## src/rtl/ssd_scan_controller_pkg.sv

```systemverilog
// Shared types and constants for the seven-segment scan controller.
// Holds the scan state encoding, digit entry layout and segment table.
package ssd_scan_controller_pkg;

    typedef enum logic {
        ST_SHOW  = 1'b0,
        ST_BLANK = 1'b1
    } scan_state_t;

    typedef struct packed {
        logic [3:0] value;
        logic       dp;
        logic       blank;
    } digit_t;

    // Segment order is {a,b,c,d,e,f,g}, active-low
    localparam logic [6:0] SEG_OFF = 7'b1111111;

    // Entry n is the pattern for hex digit n
    localparam logic [15:0][6:0] SEG_TABLE = {
        7'b0111000,  // F
        7'b0110000,  // E
        7'b1000010,  // d
        7'b0110001,  // C
        7'b1100000,  // b
        7'b0001000,  // A
        7'b0000100,  // 9
        7'b0000000,  // 8
        7'b0001111,  // 7
        7'b0100000,  // 6
        7'b0100100,  // 5
        7'b1001100,  // 4
        7'b0000110,  // 3
        7'b0010010,  // 2
        7'b1001111,  // 1
        7'b0000001   // 0
    };

    function automatic logic [6:0] hex_to_seg(input logic [3:0] v);
        return SEG_TABLE[v];
    endfunction

endpackage

```

## src/rtl/ssd_scan_controller_hex_decoder.sv

```systemverilog
// Combinational hex to active-low seven-segment decoder.
// Shared by every display block that shows hex digits.
module ssd_hex_decoder
    import ssd_scan_controller_pkg::*;
(
    input  logic [3:0] value,
    output logic [6:0] seg
);

    // Pure table lookup
    always_comb begin
        seg = hex_to_seg(value);
    end

endmodule

```

## src/rtl/ssd_scan_controller.sv

```systemverilog
// Multiplexed seven-segment display scanner with per-digit registers.
// Each digit is shown for a fixed time, followed by optional dead time.
module ssd_scan_controller
    import ssd_scan_controller_pkg::*;
#(
    parameter int NUM_DIGITS       = 4,
    parameter int SHOW_CYCLES      = 125000,
    parameter int BLANK_CYCLES     = 1024,
    parameter bit ANODE_ACTIVE_LOW = 1'b1,
    localparam int AW = (NUM_DIGITS > 1) ? $clog2(NUM_DIGITS) : 1
)(
    input  logic                  clk,
    input  logic                  reset,
    input  logic                  enable,
    input  logic                  wr_en,
    input  logic [AW-1:0]         wr_addr,
    input  logic [3:0]            wr_data,
    input  logic                  wr_dp,
    input  logic                  wr_blank,
    output logic [NUM_DIGITS-1:0] anode,
    output logic [6:0]            cathode,
    output logic                  dp,
    output logic [AW-1:0]         digit_idx
);

    localparam int MAX_CYC = (SHOW_CYCLES > BLANK_CYCLES) ?
                             SHOW_CYCLES : BLANK_CYCLES;
    localparam int CW = $clog2(MAX_CYC + 1);

    localparam logic [CW-1:0] SHOW_LAST  = CW'(SHOW_CYCLES - 1);
    localparam logic [CW-1:0] BLANK_LAST =
        CW'((BLANK_CYCLES > 0) ? BLANK_CYCLES - 1 : 0);
    localparam logic [AW-1:0] IDX_LAST   = AW'(NUM_DIGITS - 1);

    localparam logic [NUM_DIGITS-1:0] ANODE_OFF =
        {NUM_DIGITS{ANODE_ACTIVE_LOW}};

    digit_t                  digits [NUM_DIGITS];
    scan_state_t             state;
    logic [CW-1:0]           cnt;
    logic [AW-1:0]           idx;

    digit_t                  cur;
    logic [6:0]              cur_seg;
    logic [AW-1:0]           idx_next;
    logic [NUM_DIGITS-1:0]   sel;
    logic [NUM_DIGITS-1:0]   anode_on;

    // Digit register file; out-of-range addresses match no entry
    always_ff @(posedge clk) begin
        if (reset) begin
            for (int i = 0; i < NUM_DIGITS; i++) begin
                digits[i] <= '0;
            end
        end else if (wr_en) begin
            for (int i = 0; i < NUM_DIGITS; i++) begin
                if (wr_addr == AW'(i)) begin
                    digits[i] <= digit_t'{
                        value: wr_data,
                        dp:    wr_dp,
                        blank: wr_blank
                    };
                end
            end
        end
    end

    // Current digit select, one-hot anode mask and next index
    always_comb begin
        cur = '0;
        sel = '0;
        for (int i = 0; i < NUM_DIGITS; i++) begin
            if (idx == AW'(i)) begin
                cur    = digits[i];
                sel[i] = 1'b1;
            end
        end
        idx_next = (idx == IDX_LAST) ? '0 : idx + AW'(1);
        anode_on = ANODE_ACTIVE_LOW ? ~sel : sel;
    end

    ssd_hex_decoder u_dec (
        .value (cur.value),
        .seg   (cur_seg)
    );

    // Scan FSM and registered outputs, driven from the pre-edge state
    always_ff @(posedge clk) begin
        if (reset || !enable) begin
            state     <= ST_SHOW;
            cnt       <= '0;
            idx       <= '0;
            anode     <= ANODE_OFF;
            cathode   <= SEG_OFF;
            dp        <= 1'b1;
            digit_idx <= '0;
        end else begin
            digit_idx <= idx;
            if (state == ST_SHOW) begin
                anode   <= anode_on;
                cathode <= cur.blank ? SEG_OFF : cur_seg;
                dp      <= cur.blank | ~cur.dp;
            end else begin
                anode   <= ANODE_OFF;
                cathode <= SEG_OFF;
                dp      <= 1'b1;
            end

            unique case (state)
                ST_SHOW: begin
                    if (cnt == SHOW_LAST) begin
                        cnt <= '0;
                        if (BLANK_CYCLES == 0) begin
                            idx <= idx_next;
                        end else begin
                            state <= ST_BLANK;
                        end
                    end else begin
                        cnt <= cnt + CW'(1);
                    end
                end
                ST_BLANK: begin
                    if (cnt == BLANK_LAST) begin
                        cnt   <= '0;
                        state <= ST_SHOW;
                        idx   <= idx_next;
                    end else begin
                        cnt <= cnt + CW'(1);
                    end
                end
                default: begin
                    state <= ST_SHOW;
                    cnt   <= '0;
                end
            endcase
        end
    end

endmodule

```

## config.mk

```make
export PLATFORM = asap7
export DESIGN_NAME = ssd_scan_controller
export DESIGN_NICKNAME = d
export VERILOG_FILES = /design/src/rtl/ssd_scan_controller_pkg.sv /design/src/rtl/ssd_scan_controller_hex_decoder.sv /design/src/rtl/ssd_scan_controller.sv
export SDC_FILE = /design/constraint.sdc
export NUM_CORES = 1
export LEC_CHECK = 0
export BUFFER_PORTS_ARGS = -buffer_cell BUFx2_ASAP7_75t_R
export CAP_MARGIN = 5
export CORE_MARGIN = 1.5
export CORE_UTILIZATION = 55
export CORNER = TC
export DETAILED_ROUTE_END_ITERATION = 8
export PLACE_DENSITY = 0.75
export SETUP_SLACK_MARGIN = 50.0
export SLEW_MARGIN = 10
export SYNTH_ARGS = -nofsm -noshare
export SYNTH_HDL_FRONTEND = slang
export SYNTH_HIERARCHICAL = 1
export SYNTH_MINIMUM_KEEP_SIZE = 0
export SYNTH_SLANG_ARGS = --single-unit
```

## constraint.sdc

```tcl
# times in ps, capacitances in fF
create_clock -name clk -period 480 [get_ports clk]
set_clock_uncertainty 15 [all_clocks]
set_input_delay 96 -clock clk [delete_from_list [all_inputs] [get_ports clk]]
set_output_delay 96 -clock clk [all_outputs]
set_load 2 [all_outputs]
```

==> qor.txt <==
Most frequent standard cell in the layout excluding fill and tap cells = DFFHQNx1_ASAP7_75t_R
Actual slew at the worst max-slew pin = 123 ps
Clock network power share = 39.4%
Wire length of the first global-routing pass = 1010 um
Die span in y = 11.5 um
Area of the multi-input gates = 19.5 um^2
Crit path arrival time = 406 ps
Die ar. = 132 um^2
GR Overflow Total = 0
Wire length on M4 = 45 um
Starting density of the core = 58.0%
Routed vias/inst = 6.32
Ordered cell list for the critical path = BUFx3 > NAND2x1 > OA211x2 > AO21x1 > INVx4 > AND3x1 > OR2x2 > AO21x1 > OR2x2
Crit. End Element = flip-flop
Hold Path Class = primary input to flip-flop
Crit Path Max Fanout = 13
Largest net degree at the start of global routing = 25
Worst Setup Start Kind = flip-flop
Time the worst path needs with I/O delays and setup = 374 ps
Detailed-routing wirelength on M2 = 282 um
Net switching power = 0.0708 mW
Critical path type = flip-flop to flip-flop
Cell total after placement = 378
Syn Nets = 317
Total internal power = 0.227 mW
Iteration-0 DRC Markers = 77
Post-synthesis area per instance = 0.130 um^2
Synthesis-stage register bit count = 58
LEAKAGE = 42.3 nW
Worst-Skew Late Latency = 62 ps
Final antenna-violating net count = 0
Power Dens Cells = 6770 mW/mm^2
Fin. max-slew vios = 0
Net count reported at finish = 341
TritonCTS clock tree = built
Level count of the clock H-tree = 3
Combinational fraction of design power = 9.7%
Remaining max-slew budget at the tightest pin = 61.5%
Cell with the largest stage delay on the worst path = DFFHQNx1_ASAP7_75t_R
Via Count = 2490
Most area-consuming cells after synthesis = DFFHQNx1_ASAP7_75t_R, OAI21x1_ASAP7_75t_R, OA21x2_ASAP7_75t_R
Number of buffers inserted for hold repair after clock tree synthesis = 0
Summed area of non-filler cells in the final layout = 44.0 um^2
CTS root buf = BUFx2_ASAP7_75t_R
Clk slew on worst S/H paths = 33 ps
Gate Count Post-Synth = 305
Non-filler instance count after layout = 394
Routed wirelength normalized by instance count = 1.49 um
Post-synth cell types = 33
Number of maximum-capacitance violations = 0
Overall fraction of global-route tracks in use = 5.70%
Share of layout cells above drive strength 1 = 35.0%
Core Area = 68.2 um^2
Final Power = 0.298 mW
CTS resizes = 0
Register-to-register setup slack = 106 ps
Vias in the first global route = 2236
Number of primary I/O pins = 26
Unrepaired setup endpoints after global routing = no
Post-CTS Repair Setup Buffers = 0
Area share of the largest cell type after synthesis = 42.8%
Number of fillers in the final layout = 369
Number of antenna diodes = 0
Final sum of negative setup slack = 0 ps
Number of rows created at floorplan = 30
Area growth from synthesis to layout = 11.1%
Cell area after placement = 42.1 um^2
RD Place Congestion = 0.554
Total wire length after detailed routing = 589 um
Worst-case clock buffer depth = 2
Final-report setup violation count = 0
Largest vdd supply drop = 1.86 mV
Synth area leader = DFFHQNx1_ASAP7_75t_R
CP peak stage delay = 97 ps
Period utilization = 77.9%
Fraction of power consumed by sequential logic = 50.9%
Result of the run = finished, final reports clean
Yosys warning count = 33
Post-DP HPWL = 442 um
Clk sinks = 58
Fraction of the yosys area taken by sequential cells = 42.8%
Cell area after technology mapping = 39.6 um^2
Data required time at the worst endpoint = 512 ps
Leading cell types in the layout, fill and taps excluded = DFFHQNx1_ASAP7_75t_R, INVx1_ASAP7_75t_R, BUFx2_ASAP7_75t_R
M3 routed WL = 245 um
TritonCTS Buffers = 9
Hold Vio Cnt, Final = 0
Max Fclk = 2670 MHz
Width of the chip = 11.5 um
Post-detailed-route DRC marker count = 0
Sequential cell area = 16.9 um^2
Number of port buffers = 25
Switching share of total power = 23.8%
First-pass DRT Iterations = 4
-- worst max-delay path, delay by kind of cell, from the launching register on --
kind	cells	cell delay, ps
simple gates	4	83
flops	1	97
buf+inv	2	61
compound gates	3	102
-- final cells by class --
class / count / share of cell area (%)
Sequential cell: 58 / 38.5
Timing Repair Buffer: 28 / 4.74
Multi-Input combinational cell: 193 / 44.4
Clock inverter: 2 / 0.332
Inverter: 39 / 4.18
Clock buffer: 14 / 3.85
Tap cell: 60 / 3.98
-- cell usage after synthesis (all sizes together) --
master,number
AOI21,2
OR3,19
OA211,5
OA21,20
OR5,5
BUF,15
OR2,19
AO221,1
OAI21,26
NAND3,1
INV,39
AND4,3
MAJ,1
AO21,19
XNOR2,1
AND2,10
OR4,4
AO32,2
NOR2,3
DFFHQN,58
AND3,24
NAND2,22
AO22,2
XOR2,4
-- path summary, 6_finish.rpt --
| kind | cells after the start | start | endpoint |
|---|---|---|---|
| worst max register to register | 9 | idx[1] | cathode[0] |
| worst max-delay path | 9 | idx[1] | cathode[0] |
| worst min-delay path | 2 | wr_data[2] | digits[3][4] |
| worst min register to register | 2 | digits[2][5] | digits[2][5] |
-- layer usage --
layer	global-route usage [%]	vias to the layer above	part of all wire, %
M1	-	1075	-
M2	14.4	1301	48
M6	0	0	0
M7	0	-	0
M3	9.15	96	42
M4	2.21	18	7.6
M5	2.44	0	2.7
-- through the flow --
step / worst slack (ps) / util (%) / hold WS, ps
global route: 89.9 / 64.4 / 36.2
global placement: 117 / 61.7 / 52.0
finish: 106 / 64.4 / 39.6
detailed placement: 111 / 61.7 / 52.6
CTS: 107 / 64.4 / 39.2
floorplan: 144 / - / 49.4
-- flip-flops by register name, indices dropped and copies added (netlist names) --
register   cells
digits        24
cnt           17
state          1
anode          4
idx            2
cathode        7
digit_idx      2
dp             1
-- kinds of logic after synthesis --
family          synth area share (%)
compound gates                  20.8
xor+xnor                        2.06
fa+ha+maj                      0.369
buf+inv                         7.85
flops                           42.8
simple gates                    26.1
-- power groups by stage --
stage / registers [mW] / logic [mW] / clock network [mW]
after CTS: 0.151 / 0.0290 / 0.118
after detailed placement: 0.158 / 0.0289 / 0
after global placement: 0.158 / 0.0287 / 0
after floorplan: 0.157 / 0.0242 / 0
final: 0.151 / 0.0288 / 0.117
after global routing: 0.152 / 0.0305 / 0.122
(Power assumes the default switching activity.)
